## config.mk

```make
export PLATFORM = ihp-sg13g2
export DESIGN_NAME = jtag_dtm
export DESIGN_NICKNAME = d
export VERILOG_FILES = /design/src/rtl/jtag_dtm.sv
export SDC_FILE = /design/constraint.sdc
export NUM_CORES = 1
export LEC_CHECK = 0
export BUFFER_PORTS_ARGS = -buffer_cell sg13g2_buf_4
export CAP_MARGIN = 15
export CORE_MARGIN = 20
export CORE_UTILIZATION = 42
export CTS_CLUSTER_DIAMETER = 80
export DETAILED_ROUTE_END_ITERATION = 10
export PLACE_DENSITY_LB_ADDON = 0.05
export SETUP_SLACK_MARGIN = 0.4
export SLEW_MARGIN = 20
export SYNTH_ARGS = -nofsm -noshare
export SYNTH_HDL_FRONTEND = slang
export SYNTH_SLANG_ARGS = --single-unit
```

## constraint.sdc

```tcl
create_clock -name iClk -period 2.4 [get_ports iClk]
set_input_delay 0.48 -clock iClk [delete_from_list [all_inputs] [get_ports iClk]]
set_output_delay 0.48 -clock iClk [all_outputs]
set_load 0.05 [all_outputs]
```

## src/rtl/jtag_dtm.sv

```systemverilog
// jtag_dtm: oversampled JTAG TAP plus RISC-V debug v1.0 DTM issuing DMI requests.
// Define JTAG_DTM_IDCODE_EN to include the IDCODE register (otherwise IR 5'h01 is BYPASS).
module jtag_dtm #(
  parameter logic [31:0] IDCODE    = 32'h1000_0CA1,
  parameter int          ABITS     = 7,
  parameter logic [2:0]  IDLE_HINT = 3'd1
) (
  input  logic             iClk,
  input  logic             iRst_n,
  input  logic             iTck,
  input  logic             iTms,
  input  logic             iTdi,
  output logic             oTdo,
  output logic             oTdoEn,
  output logic             oDmiValid,
  output logic             oDmiWrite,
  output logic [ABITS-1:0] oDmiAddr,
  output logic [31:0]      oDmiWdata,
  input  logic             iDmiReady,
  input  logic [31:0]      iDmiRdata
);
  localparam int DW = ABITS + 34;

  typedef enum logic [3:0] {
    TLR, RTI,
    SEL_DR, CAP_DR, SH_DR, EX1_DR,
    PAU_DR, EX2_DR, UPD_DR,
    SEL_IR, CAP_IR, SH_IR, EX1_IR,
    PAU_IR, EX2_IR, UPD_IR
  } tap_e;

  logic [2:0] tck_q;
  logic [1:0] tms_q;
  logic [1:0] tdi_q;
  logic       tck_rise;
  logic       tck_fall;
  logic       tms;
  logic       tdi;

  always_ff @(posedge iClk or negedge iRst_n) begin
    if (!iRst_n) begin
      tck_q <= '0;
      tms_q <= '0;
      tdi_q <= '0;
    end else begin
      tck_q <= {tck_q[1:0], iTck};
      tms_q <= {tms_q[0], iTms};
      tdi_q <= {tdi_q[0], iTdi};
    end
  end

  assign tck_rise = tck_q[1] & ~tck_q[2];
  assign tck_fall = ~tck_q[1] & tck_q[2];
  assign tms      = tms_q[1];
  assign tdi      = tdi_q[1];

  tap_e state;
  tap_e state_nx;

  always_ff @(posedge iClk or negedge iRst_n) begin
    if (!iRst_n)
      state <= TLR;
    else if (tck_rise)
      state <= state_nx;
  end

  always_comb begin
    state_nx = state;
    unique case (state)
      TLR:    state_nx = tms ? TLR    : RTI;
      RTI:    state_nx = tms ? SEL_DR : RTI;
      SEL_DR: state_nx = tms ? SEL_IR : CAP_DR;
      CAP_DR: state_nx = tms ? EX1_DR : SH_DR;
      SH_DR:  state_nx = tms ? EX1_DR : SH_DR;
      EX1_DR: state_nx = tms ? UPD_DR : PAU_DR;
      PAU_DR: state_nx = tms ? EX2_DR : PAU_DR;
      EX2_DR: state_nx = tms ? UPD_DR : SH_DR;
      UPD_DR: state_nx = tms ? SEL_DR : RTI;
      SEL_IR: state_nx = tms ? TLR    : CAP_IR;
      CAP_IR: state_nx = tms ? EX1_IR : SH_IR;
      SH_IR:  state_nx = tms ? EX1_IR : SH_IR;
      EX1_IR: state_nx = tms ? UPD_IR : PAU_IR;
      PAU_IR: state_nx = tms ? EX2_IR : PAU_IR;
      EX2_IR: state_nx = tms ? UPD_IR : SH_IR;
      UPD_IR: state_nx = tms ? SEL_DR : RTI;
      default: state_nx = TLR;
    endcase
  end

  // per-state action strobes, each valid only on a detected TCK rise
  logic do_tlr;
  logic do_cap_dr;
  logic do_sh_dr;
  logic do_upd_dr;
  logic do_cap_ir;
  logic do_sh_ir;
  logic do_upd_ir;
  logic in_sh_dr;
  logic in_sh_ir;

  always_comb begin
    do_tlr    = 1'b0;
    do_cap_dr = 1'b0;
    do_sh_dr  = 1'b0;
    do_upd_dr = 1'b0;
    do_cap_ir = 1'b0;
    do_sh_ir  = 1'b0;
    do_upd_ir = 1'b0;
    in_sh_dr  = (state == SH_DR);
    in_sh_ir  = (state == SH_IR);
    unique case (state)
      TLR:    do_tlr    = tck_rise;
      CAP_DR: do_cap_dr = tck_rise;
      SH_DR:  do_sh_dr  = tck_rise;
      UPD_DR: do_upd_dr = tck_rise;
      CAP_IR: do_cap_ir = tck_rise;
      SH_IR:  do_sh_ir  = tck_rise;
      UPD_IR: do_upd_ir = tck_rise;
      default: ;
    endcase
  end

  logic [4:0] ir;
  logic [4:0] ir_sh;

  always_ff @(posedge iClk or negedge iRst_n) begin
    if (!iRst_n) begin
      ir    <= 5'h01;
      ir_sh <= '0;
    end else begin
      if (do_tlr)
        ir <= 5'h01;
      else if (do_upd_ir)
        ir <= ir_sh;
      if (do_cap_ir)
        ir_sh <= 5'b00001;
      else if (do_sh_ir)
        ir_sh <= {tdi, ir_sh[4:1]};
    end
  end

  logic sel_idcode;
  logic sel_dtmcs;
  logic sel_dmi;

  always_comb begin
    sel_idcode = 1'b0;
    sel_dtmcs  = (ir == 5'h10);
    sel_dmi    = (ir == 5'h11);
`ifdef JTAG_DTM_IDCODE_EN
    sel_idcode = (ir == 5'h01);
`endif
  end

  logic [1:0]    dmistat;
  logic [31:0]   resp_data;
  logic [31:0]   dtmcs_cap;
  logic [1:0]    cap_op;
  logic [DW-1:0] dr_sh;
  logic [DW-1:0] dr_cap;
  logic [DW-1:0] dr_sh_nx;

  assign dtmcs_cap = {14'b0, 3'b0, IDLE_HINT,
                      dmistat, 6'(ABITS), 4'd1};

  assign cap_op = (dmistat != 2'd0) ? dmistat :
                  oDmiValid         ? 2'd3    : 2'd0;

  always_comb begin
    dr_cap = '0;
    unique case (1'b1)
      sel_idcode: dr_cap[31:0] = IDCODE;
      sel_dtmcs:  dr_cap[31:0] = dtmcs_cap;
      sel_dmi:    dr_cap = {oDmiAddr, resp_data, cap_op};
      default: ;
    endcase
  end

  // TDI enters the MSB of whichever register is selected
  always_comb begin
    dr_sh_nx = dr_sh;
    if (sel_dmi) begin
      dr_sh_nx = {tdi, dr_sh[DW-1:1]};
    end else if (sel_idcode || sel_dtmcs) begin
      dr_sh_nx[30:0] = dr_sh[31:1];
      dr_sh_nx[31]   = tdi;
    end else begin
      dr_sh_nx[0] = tdi;
    end
  end

  always_ff @(posedge iClk or negedge iRst_n) begin
    if (!iRst_n)
      dr_sh <= '0;
    else if (do_cap_dr)
      dr_sh <= dr_cap;
    else if (do_sh_dr)
      dr_sh <= dr_sh_nx;
  end

  always_ff @(posedge iClk or negedge iRst_n) begin
    if (!iRst_n) begin
      oTdo   <= 1'b0;
      oTdoEn <= 1'b0;
    end else if (tck_fall) begin
      oTdoEn <= in_sh_dr | in_sh_ir;
      if (in_sh_dr)
        oTdo <= dr_sh[0];
      else if (in_sh_ir)
        oTdo <= ir_sh[0];
    end
  end

  logic [1:0] upd_op;
  logic       dmi_done;
  logic       busy;
  logic       dmi_upd;
  logic       dtmcs_upd;
  logic       launch_req;
  logic       cap_busy;

  assign upd_op     = dr_sh[1:0];
  assign dmi_done   = oDmiValid & iDmiReady;
  assign busy       = oDmiValid & ~iDmiReady;
  assign dmi_upd    = do_upd_dr & sel_dmi;
  assign dtmcs_upd  = do_upd_dr & sel_dtmcs;
  assign cap_busy   = do_cap_dr & sel_dmi &
                      (dmistat == 2'd0) & oDmiValid;
  assign launch_req = dmi_upd & (dmistat == 2'd0) &
                      (upd_op == 2'd1 || upd_op == 2'd2);

  // completion is applied before a same-cycle launch
  always_ff @(posedge iClk or negedge iRst_n) begin
    if (!iRst_n) begin
      oDmiValid <= 1'b0;
      oDmiWrite <= 1'b0;
      oDmiAddr  <= '0;
      oDmiWdata <= '0;
      dmistat   <= '0;
      resp_data <= '0;
    end else begin
      if (dmi_done) begin
        oDmiValid <= 1'b0;
        resp_data <= oDmiWrite ? 32'd0 : iDmiRdata;
      end
      if (cap_busy)
        dmistat <= 2'd3;
      if (launch_req) begin
        if (busy) begin
          dmistat <= 2'd3;
        end else begin
          oDmiValid <= 1'b1;
          oDmiWrite <= upd_op[1];
          oDmiAddr  <= dr_sh[DW-1:34];
          oDmiWdata <= dr_sh[33:2];
        end
      end
      if (dtmcs_upd && (dr_sh[16] || dr_sh[17]))
        dmistat <= 2'd0;
      if (dtmcs_upd && dr_sh[17])
        oDmiValid <= 1'b0;
    end
  end

endmodule

```

==> results of run 1 <==
==> flip-flops by register name, summed over array words and instances, names as in the netlist <==
| name | count |
|---|---|
| tms_q | 2 |
| dmistat | 2 |
| ir | 5 |
| oDmiWrite | 1 |
| oDmiWdata | 32 |
| oDmiValid | 1 |
| oTdo | 1 |
| oTdoEn | 1 |
| resp_data | 32 |
| tdi_q | 2 |
| tck_q | 3 |
| state | 4 |
| oDmiAddr | 7 |
| dr_sh | 41 |
| ir_sh | 5 |
==> worst max-delay path, stage by stage, from the launching register on <==
cell      delay (ns)
dfrbpq_1        0.24
buf_1           0.18
nor2b_1         0.16
nand4_1         0.25
nor3_2          0.28
buf_1           0.19
buf_2           0.15
a21o_1          0.12
mux2_1          0.09
==> cells by family after synthesis <==
logic type | share of synthesized area [%]
compound gates | 12.8
simple gates | 13.9
xor+xnor | 0.125
flops | 58.5
mux | 8.11
buf+inv | 6.46
==> Yosys cell counts, types with 4 or more instances <==
library cell / number
a22oi_1: 30
buf_16: 4
nor4_1: 4
buf_4: 7
a21oi_1: 22
inv_1: 15
and2_1: 9
nand2_1: 77
a21o_1: 12
buf_8: 5
mux2_1: 52
buf_1: 22
nor3_1: 18
nor2b_1: 7
dfrbpq_1: 139
nand2b_1: 43
o21ai_1: 82
nor2_1: 18
or2_1: 6
a221oi_1: 5
buf_2: 12
==> worst paths after layout <==
kind                                                  end  slack, ns  cells after the start
worst max-delay path                dr_sh[36]$_DFFE_PN0P_       0.63                      8
worst min-delay path                   tck_q[1]$_DFF_PN0_       0.19                      0
worst max register to register      dr_sh[36]$_DFFE_PN0P_       0.63                      8
worst min register to register         tck_q[1]$_DFF_PN0_       0.19                      0
max in group asynchronous       resp_data[18]$_DFFE_PN0P_       1.41                      4
min in group asynchronous            dr_sh[1]$_DFFE_PN0P_       0.47                      2
==> placed cells by master (no fill, tap or decap) <==
master,count
a21oi_1,22
buf_8,34
buf_16,16
nand2b_1,43
nand2b_2,1
nand4_1,2
and2_1,9
buf_1,73
buf_4,80
a22oi_1,30
or3_1,1
nor2_1,18
inv_1,26
a221oi_1,5
o21ai_1,82
xnor2_1,1
nor3_1,18
nand3_1,1
nor2b_1,7
nand2_1,77
and3_1,1
mux2_1,52
a21o_1,12
nor4_1,4
buf_2,9
or2_1,6
dfrbpq_1,139
or4_1,2
nor3_2,2
==> metal layers <==
metal / up-vias / GRT usage (%) / routed length (um)
Metal2: 2132 / 16.8 / 11000
Metal4: 0 / 0.0422 / 313
Metal5: - / 0 / 0
Metal1: 2529 / - / -
Metal3: 63 / 11.1 / 9630
==> layout make-up <==
type,count,area [um2],share of cell area [%]
Clock buffer,49,1500,10.5
Inverter,15,81.6,0.570
Clock inverter,11,59.9,0.418
Timing Repair Buffer,163,1800,12.5
Sequential cell,139,6810,47.5
Multi-Input combinational cell,396,4070,28.4
==> stage by stage <==
step                      worst slack (ns)  total power, mW  hold WS, ns  cell area (um2)  std cells
after floorplan                       1.13             3.71        0.184            11600        600
after global placement               0.712             3.88        0.186            12800        713
after detailed placement             0.573             3.88        0.186            12800        713
after CTS                            0.598             6.71        0.179            14300        773
after global routing                 0.418             6.88        0.165            14300        773
final                                0.627             6.66        0.193            14300        773
==> power by group <==
group | switching [mW] | internal (mW)
combinational | 0.270 | 0.198
sequential | 0.0795 | 3.31
clock | 0.820 | 1.99
==> flow_metrics.py, run 1 <==
metrics = {
    "clock_network": {
        "clkLatencyLatePin_ns": 0.37,
        "clk_pin_slew_ns": 0.02,
        "cts_num_sinks": 139,
        "numCtsBuffers": 49,
        "clockBufferDepth": 3,
        "postCtsSetupBuffers": 0,
        "cts-root-buf": "buf_8",
        "cts_resized": 0,
        "htree_num_levels": 5,
        "ctsHoldBuffers": 0,
        "cts_tree": "done",
    },
    "die": {
        "die_x_um": 206,
        "die_h_um": 206,
        "core_mm2": 0.0270,
        "ios": 81,
        "tap_cells": 0,
        "die_area_mm2": 0.0426,
        "floorplan.initialDensity_pct": 43.1,
        "fp-row-count": 43,
    },
    "layout": {
        "antenna_cells": 0,
        "fin_nets": 802,
        "drive_above_1_share_pct": 18.4,
        "fillers": 1493,
        "syn_to_final_growth_pct": 23.1,
        "postLayoutCoreUtil_pct": 53.1,
    },
    "timing": {
        "max_freq_mhz": 564,
        "period_share_pct": 73.9,
        "hold_viol": 0,
        "worstMarginPinSlew_ns": 0.543,
        "fin_worst_skew_ns": 0.00782,
        "finalMaxSlewViolations": 0,
        "setup_viol": 0,
        "fanout_violations": 1,
        "tns_ns": 0,
        "final.min_clock_period_ns": 1.77,
        "rsz0062_at_grt": "false",
        "maxSlewHeadroom_pct": 78.3,
    },
    "synthesis": {
        "syn_inst": 600,
        "syn-cell-area_mm2": 0.0116,
        "post_synth_num_cell_types": 29,
        "synth_nets": 638,
        "ys_seq_area_share_pct": 58.5,
        "syn_area_per_cell_um2": 19.4,
        "yosysTopAreaCell": "dfrbpq_1",
        "ys.flop_type": "dfrbpq_1",
        "ys_ff_latch": 139,
        "netlist.area_leader.share_pct": 58.5,
        "yosys_warnings": 1,
        "ys_top_cells_by_area": "dfrbpq_1 (59%), mux2_1 (8.1%), o21ai_1 (6.4%)",
    },
    "power_and_ir_drop": {
        "leakagePower_nw": 896,
        "ir_worst_vdd_mv": 8.15,
        "powerDensity_mw_per_mm2": 465,
    },
    "setup_path": {
        "cp-start-kind": "register",
        "setup.worst_path.start": "state[0]$_DFFE_PN0P_",
        "critPathCaptureType": "register",
        "critPathKind": "register to register",
        "critPathRequiredTime_ns": 2.65,
        "worst-path-max-fanout": 8,
        "critical_path_arrival_ns": 2.03,
        "r2r_start": "state[0]$_DFFE_PN0P_",
    },
    "placed_design": {
        "place_congestion": 0.511,
        "dp_hpwl_um": 15800,
        "port_buffers": 80,
    },
    "global_route": {
        "grt_pass1_wl_um": 33200,
        "grt_start_max_net_pins": 17,
        "grt_pass1_vias": 4960,
        "overflow": 0,
        "grt_usage_pct": 6.82,
        "antenna_found_initial": 0,
    },
    "drt": {
        "dr.pass1.iters": 4,
        "detail_route.vias_per_cell": 6.11,
        "wirelength_um": 21000,
        "ant_nets": 0,
        "drc": 0,
        "wl_per_cell_um": 27.1,
        "route.vias.total": 4724,
        "drt_iter0_markers": 227,
    },
    "outcome": {
        "status": "finished, violations left",
        "violations": "fanout limit",
    },
    "hold_path": {
        "hold_start": "tck_q[0]$_DFF_PN0_",
        "min_path_type": "register to register",
    },
    "run": {
        "drv_cap": 0,
    },
}
(Power assumes the default switching activity.)
==> inputs of run 2 (changes only) <==
--- a/config.mk
+++ b/config.mk
@@ -5,6 +5,7 @@
 export SDC_FILE = /design/constraint.sdc
 export NUM_CORES = 1
 export LEC_CHECK = 0
+export ABC_AREA = 1
 export BUFFER_PORTS_ARGS = -buffer_cell sg13g2_buf_4
 export CAP_MARGIN = 15
 export CORE_MARGIN = 20
==> constraint.sdc (replaced) <==
create_clock -name iClk -period 1.6 [get_ports iClk]
set_input_delay 0.32 -clock iClk [delete_from_list [all_inputs] [get_ports iClk]]
set_output_delay 0.32 -clock iClk [all_outputs]
set_load 0.05 [all_outputs]
==> run 2 against run 1 <==
  * The flow still finishes with violations (fanout limit)
  * Register-to-register slack got worse by 0.24 ns
  * Area after synthesis is 2.7% lower
  * Via count grew 11%
  * Fmax up 46%
  * Wire length rose by 7.7%
  * Critical path type unchanged
  * Global-route usage grew 0.20 points
  * Hold slack worse by 0.15 ns
  * Flip-flop and latch count did not move
  * Clock-buffer cell count stayed put
  * Utilization grew 6.3 points
  * Setup slack got worse by 0.24 ns
==> flow_metrics.py, run 2 <==
metrics = {
    "power_and_ir_drop": {
        "p_clk_share_pct": 37.0,
        "power.internal_mw": 9.08,
        "power_switching_share_pct": 20.6,
        "seq_power_share_pct": 51.0,
        "powerDensity_mw_per_mm2": 741,
        "leakagePower_nw": 788,
        "ir_worst_vdd_mv": 9.27,
        "power_switching_mw": 2.35,
        "power_mw": 11.4,
        "combPwrFrac_pct": 12.0,
    },
    "drt": {
        "detail_route.vias_per_cell": 5.76,
        "ant_nets": 0,
        "drc": 0,
        "drt_iter0_markers": 225,
        "wirelength_um": 22600,
        "wl_per_cell_um": 24.9,
        "dr.pass1.iters": 4,
        "route.vias.total": 5224,
    },
    "synthesis": {
        "ys_top_cells_by_area": "dfrbpq_1 (60%), o21ai_1 (8.2%), nand2_1 (6.4%)",
        "synth_most_common_cell": "dfrbpq_1",
        "synthTopCellsByCount": "dfrbpq_1 (139), o21ai_1 (102), nand2_1 (100), inv_1 (99), nor2_1 (49)",
        "syn-cell-area_mm2": 0.0113,
        "syn_inst": 679,
        "yosysTopAreaCell": "dfrbpq_1",
        "netlist.area_leader.share_pct": 60.2,
        "ys_seq_area_share_pct": 60.2,
        "ys_ff_latch": 139,
        "post_synth_num_cell_types": 22,
        "syn_area_per_cell_um2": 16.7,
        "ys.flop_type": "dfrbpq_1",
        "yosys_warnings": 1,
        "synth_nets": 717,
    },
    "setup_path": {
        "critPathRequiredTime_ns": 1.84,
        "critPathTopFamily": "simple AND/OR/NAND/NOR gates",
        "crit_path_max_incr_delay_ns": 0.17,
        "critical_path_arrival_ns": 1.45,
        "worst-path-buf-inv": 4,
        "critPathCaptureType": "register",
        "worstPathCellList": "inv_2 -> nand2_2 -> nor2_2 -> nand2_2 -> buf_2 -> buf_8 -> buf_16 -> nor2_2 -> o21ai_1 -> nand2_1 -> nand2_1 -> o21ai_1",
        "crit_slowest_cell": "dfrbpq_1",
        "cp-start-kind": "register",
        "worst-path-max-fanout": 5,
        "critPathKind": "register to register",
    },
    "global_route": {
        "grt_usage_pct": 7.02,
        "overflow": 0,
        "antenna_found_initial": 0,
        "grt_pass1_wl_um": 34000,
        "grt_pass1_vias": 5300,
        "grt_start_max_net_pins": 17,
    },
    "clock_network": {
        "cts_tree": "done",
        "numCtsBuffers": 49,
        "clockBufferDepth": 3,
        "htree_num_levels": 5,
        "ctsHoldBuffers": 0,
        "clk_pin_slew_ns": 0.03,
        "clkLatencyLatePin_ns": 0.37,
        "cts-root-buf": "buf_8",
        "cts_num_sinks": 139,
    },
    "timing": {
        "period_share_pct": 75.7,
        "rsz0062_at_grt": "true",
        "hold_viol": 0,
        "fin_worst_skew_ns": 0.00584,
        "tns_ns": 0,
        "fanout_violations": 1,
        "final.min_clock_period_ns": 1.21,
        "max_freq_mhz": 826,
        "maxSlewHeadroom_pct": 89.9,
        "setup_slack_ns": 0.389,
        "setup_viol": 0,
        "finalMaxSlewViolations": 0,
        "worstMarginPinSlew_ns": 0.253,
    },
    "die": {
        "tap_cells": 0,
        "die_h_um": 204,
        "fp-row-count": 42,
        "die_x_um": 204,
        "ios": 81,
        "die_area_mm2": 0.0417,
        "floorplan.initialDensity_pct": 43.6,
        "core_mm2": 0.0260,
    },
    "placed_design": {
        "place_congestion": 0.525,
        "pre_cts_ws_ns": 0.161,
        "dp_hpwl_um": 16200,
        "port_buffers": 80,
    },
    "layout": {
        "fin_nets": 936,
        "layout_common_cells": "dfrbpq_1 (134), inv_1 (106), o21ai_1 (102)",
        "regArea_mm2": 0.00682,
        "drive_above_1_share_pct": 25.7,
        "fillers": 1377,
        "syn_to_final_growth_pct": 36.2,
        "reg_top3": "dr_sh: 41 flops, oDmiWdata: 32 flops, resp_data: 32 flops",
        "antenna_cells": 0,
        "multi_input_area_mm2": 0.00357,
        "layout_commonest_cell": "dfrbpq_1",
        "largest_reg_flops": 41,
        "max_flop_register": "dr_sh",
    },
    "hold_path": {
        "min_path_type": "input port to register",
    },
    "outcome": {
        "violations": "fanout limit",
        "status": "finished, violations left",
    },
    "run": {
        "drv_cap": 0,
    },
}
[run 2: path summary, 6_finish.rpt]
check / start / to / slack, ns / cells past startpoint
hold / removal: iTck / tck_q[0]$_DFF_PN0_ / 0.04 / 1
setup / recovery: tck_q[2]$_DFF_PN0_ / dr_sh[0]$_DFFE_PN0P_ / 0.39 / 12
setup reg to reg: tck_q[2]$_DFF_PN0_ / dr_sh[0]$_DFFE_PN0P_ / 0.39 / 12
hold reg to reg: tdi_q[0]$_DFF_PN0_ / tdi_q[1]$_DFF_PN0_ / 0.19 / 0
min in group asynchronous: iRst_n / resp_data[3]$_DFFE_PN0P_ / 0.30 / 2
max in group asynchronous: iRst_n / dr_sh[21]$_DFFE_PN0P_ / 0.91 / 3
[run 2: through the flow]
step	hold slack [ns]	instances	instance area [um2]	util, %
after floorplan	0.184	679	11300	-
after global placement	0.185	805	12600	48.7
after detailed placement	0.184	805	12600	48.7
after CTS	0.0153	879	14500	55.7
after global routing	0.00612	907	15400	59.3
final	0.0389	907	15400	59.3
[run 2: power by group through the flow]
| stage | registers, mW | clock network, mW | logic (mW) |
|---|---|---|---|
| after CTS | 5.81 | 4.28 | 1.21 |
| after detailed placement | 5.83 | 0 | 1.17 |
| after global routing | 5.89 | 4.46 | 1.53 |
| after global placement | 5.82 | 0 | 1.15 |
| final | 5.83 | 4.23 | 1.37 |
| after floorplan | 5.73 | 0 | 0.866 |
[run 2: layer usage]
layer	GRT usage (%)	vias up	routed length (um)
Metal4	0	0	388
Metal5	0	-	0
Metal1	-	2797	-
Metal3	11.6	83	10200
Metal2	17.1	2344	12000
[run 2: area by class of cell]
cell class                      instances  share of cell area, %
Sequential cell                       139                   44.2
Clock inverter                         11                  0.388
Clock buffer                           49                   9.76
Inverter                              103                   3.82
Timing Repair Buffer                  206                   18.7
Multi-Input combinational cell        399                   23.1
[run 2: what timing repair did]
action	4_1_cts	5_1_grt
pin swaps	11	38
setup buffers	14	28
resized for setup	48	98
endpoints found under the setup margin	82	81
[run 2: cell families (layout without fill, tap and decap cells)]
group                  Yosys count  in the layout  synth area share (%)
buffers and inverters          141            369                  9.30
AND/OR/NAND/NOR                215            215                  15.0
AO/OA/AOI/OAI                  183            183                  15.4
flip-flops                     139            139                  60.2
XOR/XNOR                         1              1                 0.128
==> inputs of run 3 (changes only) <==
==> constraint.sdc (replaced) <==
create_clock -name iClk -period 1.2 [get_ports iClk]
set_input_delay 0.24 -clock iClk [delete_from_list [all_inputs] [get_ports iClk]]
set_output_delay 0.24 -clock iClk [all_outputs]
set_load 0.05 [all_outputs]
==> run 3 against run 2 <==
  * The flow still finishes with violations (fanout limit)
  * Register-to-register slack worse by 0.38 ns
  * Sequential power up 33%
  * Largest cell class unchanged
  * Highest routed layer is now Metal5
  * Fmax up 2.0%
  * Clock power up 34%
  * First-iteration DRC count down 17%
  * Sequential share of layout area down 4.6 points
  * Critical path type unchanged
==> flow_metrics.py, run 3 (same netlist as run 2, synthesis figures left out) <==
metrics = {
    "setup_path": {
        "crit_path_max_incr_delay_ns": 0.19,
        "critPathTopFamily": "simple AND/OR/NAND/NOR gates",
        "worst-path-max-fanout": 8,
        "worst-path-buf-inv": 4,
        "critPathKind": "register to register",
        "critical_path_arrival_ns": 1.42,
        "crit_slowest_cell": "dfrbpq_2",
        "critPathCaptureType": "register",
        "critPathRequiredTime_ns": 1.43,
        "cp-start-kind": "register",
        "reg2reg_slack_ns": 0.01,
        "worstPathCellList": "nor2_2 -> nand3_1 -> nor3_2 -> nand3_1 -> buf_4 -> buf_2 -> buf_8 -> buf_4 -> o21ai_1",
    },
    "die": {
        "floorplan.initialDensity_pct": 43.6,
        "die_area_mm2": 0.0417,
        "fp-row-count": 42,
        "die_x_um": 204,
        "tap_cells": 0,
        "ios": 81,
        "die_h_um": 204,
        "core_mm2": 0.0260,
    },
    "global_route": {
        "use_metal2_pct": 19.2,
        "grt_use_metal4_pct": 0.148,
        "grt_usage_pct": 7.69,
        "grt_pass1_vias": 5764,
        "grt_start_max_net_pins": 17,
        "grt_pass1_wl_um": 37600,
        "gr-max-usage-layer": "Metal2",
        "overflow": 0,
        "grt_use_metal3_pct": 12.2,
        "antenna_found_initial": 0,
    },
    "drt": {
        "detail_route.vias_per_cell": 5.66,
        "drc": 0,
        "drt_iter0_markers": 187,
        "wl_per_cell_um": 24.9,
        "wirelength_um": 24500,
        "ant_nets": 0,
        "route.vias.total": 5583,
        "dr.pass1.iters": 4,
    },
    "outcome": {
        "status": "finished, violations left",
        "violations": "fanout limit",
    },
    "layout": {
        "post-route-cell-area_mm2": 0.0174,
        "fin_nets": 1015,
        "regArea_mm2": 0.00690,
        "drive_above_1_share_pct": 34.3,
        "max_flop_register": "dr_sh",
        "fillers": 1222,
        "antenna_cells": 0,
        "syn_to_final_growth_pct": 53.6,
        "layout_commonest_cell": "buf_1",
        "layout_common_cells": "buf_1 (113), buf_8 (107), o21ai_1 (102)",
        "reg_top3": "dr_sh: 41 flops, oDmiWdata: 32 flops, resp_data: 32 flops",
        "largest_reg_flops": 41,
        "multi_input_area_mm2": 0.00366,
    },
    "power_and_ir_drop": {
        "ir_worst_vdd_mv": 11.5,
        "powerDensity_mw_per_mm2": 891,
        "leakagePower_nw": 721,
    },
    "clock_network": {
        "cts-root-buf": "buf_8",
        "clk_pin_slew_ns": 0.03,
        "numCtsBuffers": 49,
        "cts_tree": "done",
        "clockBufferDepth": 3,
        "cts_num_sinks": 139,
        "htree_num_levels": 5,
        "clkLatencyLatePin_ns": 0.37,
    },
    "timing": {
        "maxSlewHeadroom_pct": 91.5,
        "setup_viol": 0,
        "max_freq_mhz": 843,
        "finalMaxSlewViolations": 0,
        "hold_viol": 0,
        "final.min_clock_period_ns": 1.19,
        "fin_worst_skew_ns": 0.00650,
        "rsz0062_at_grt": "true",
        "setup_slack_ns": 0.0132,
        "worstMarginPinSlew_ns": 0.214,
        "period_share_pct": 98.9,
        "fanout_violations": 1,
    },
    "run": {
        "drv_cap": 0,
    },
    "placed_design": {
        "pre_cts_ws_ns": -0.0561,
        "place_congestion": 0.524,
        "dp_hpwl_um": 16900,
        "port_buffers": 80,
        "place_area_mm2": 0.0131,
    },
    "hold_path": {
        "min_path_type": "input port to register",
    },
}
==> run 3: timing repair <==
| item | 4_1_cts | 5_1_grt |
|---|---|---|
| resized for setup | 195 | 81 |
| endpoints found under the setup margin | 175 | 175 |
| setup buffers | 68 | 30 |
| hold buffers | 3 | 0 |
| pin swaps | 25 | 31 |
| hold endpoints to repair | 3 | 0 |
| cloned | 0 | 0 |
==> run 3: layout make-up <==
type,instances,share of cell area [%]
inverters,103,3.53
clock buffers,50,8.69
repair buffers,285,26.8
clock inverters,11,0.344
multi-input cells,399,21.0
flip-flops and latches,139,39.7
==> run 3: path summary, 6_finish.rpt <==
| path | startpoint | end | cells past startpoint |
|---|---|---|---|
| max | ir[3]$_DFFE_PN0P_ | oDmiWdata[28]$_DFFE_PN0P_ | 9 |
| min | iDmiRdata[13] | resp_data[13]$_DFFE_PN0P_ | 3 |
| max reg2reg | ir[3]$_DFFE_PN0P_ | oDmiWdata[28]$_DFFE_PN0P_ | 9 |
| min reg2reg | tms_q[0]$_DFF_PN0_ | tms_q[1]$_DFF_PN0_ | 0 |
| max in group asynchronous | iRst_n | oDmiWdata[3]$_DFFE_PN0P_ | 3 |
| min in group asynchronous | iRst_n | dr_sh[33]$_DFFE_PN0P_ | 2 |
==> run 3: power breakdown <==
group / internal [mW] / switching (mW) / total (mW)
combinational: 0.940 / 1.12 / 2.06
clock: 3.98 / 1.70 / 5.68
sequential: 7.33 / 0.429 / 7.76
==> run 3: worst min-delay path: cells and delay by family <==
family	cells	cell delay (ns)
buffers and inverters	1	0.06
AND/OR/NAND/NOR	1	0.04
AO/OA/AOI/OAI	1	0.04
==> run 3: stage by stage <==
stage                     hold WS, ns  power [mW]  instances  TNS (ns)  util (%)
after floorplan                 0.184        8.83        679         0         -
after global placement          0.184        9.39        825    -0.677      50.3
after detailed placement        0.187        9.44        825     -1.05      50.3
after CTS                      0.0187        15.4        957         0      63.2
after global routing           0.0244        16.1        987     -1.71      66.9
final                          0.0433        15.5        987         0      66.9
==> run 3: layer usage <==
layer,up-vias,share of wire [%],routed length [um]
Metal1,2964,-,-
Metal2,2513,54,13300
Metal3,104,43,10600
Metal4,2,2.3,565
Metal5,-,0.016,4
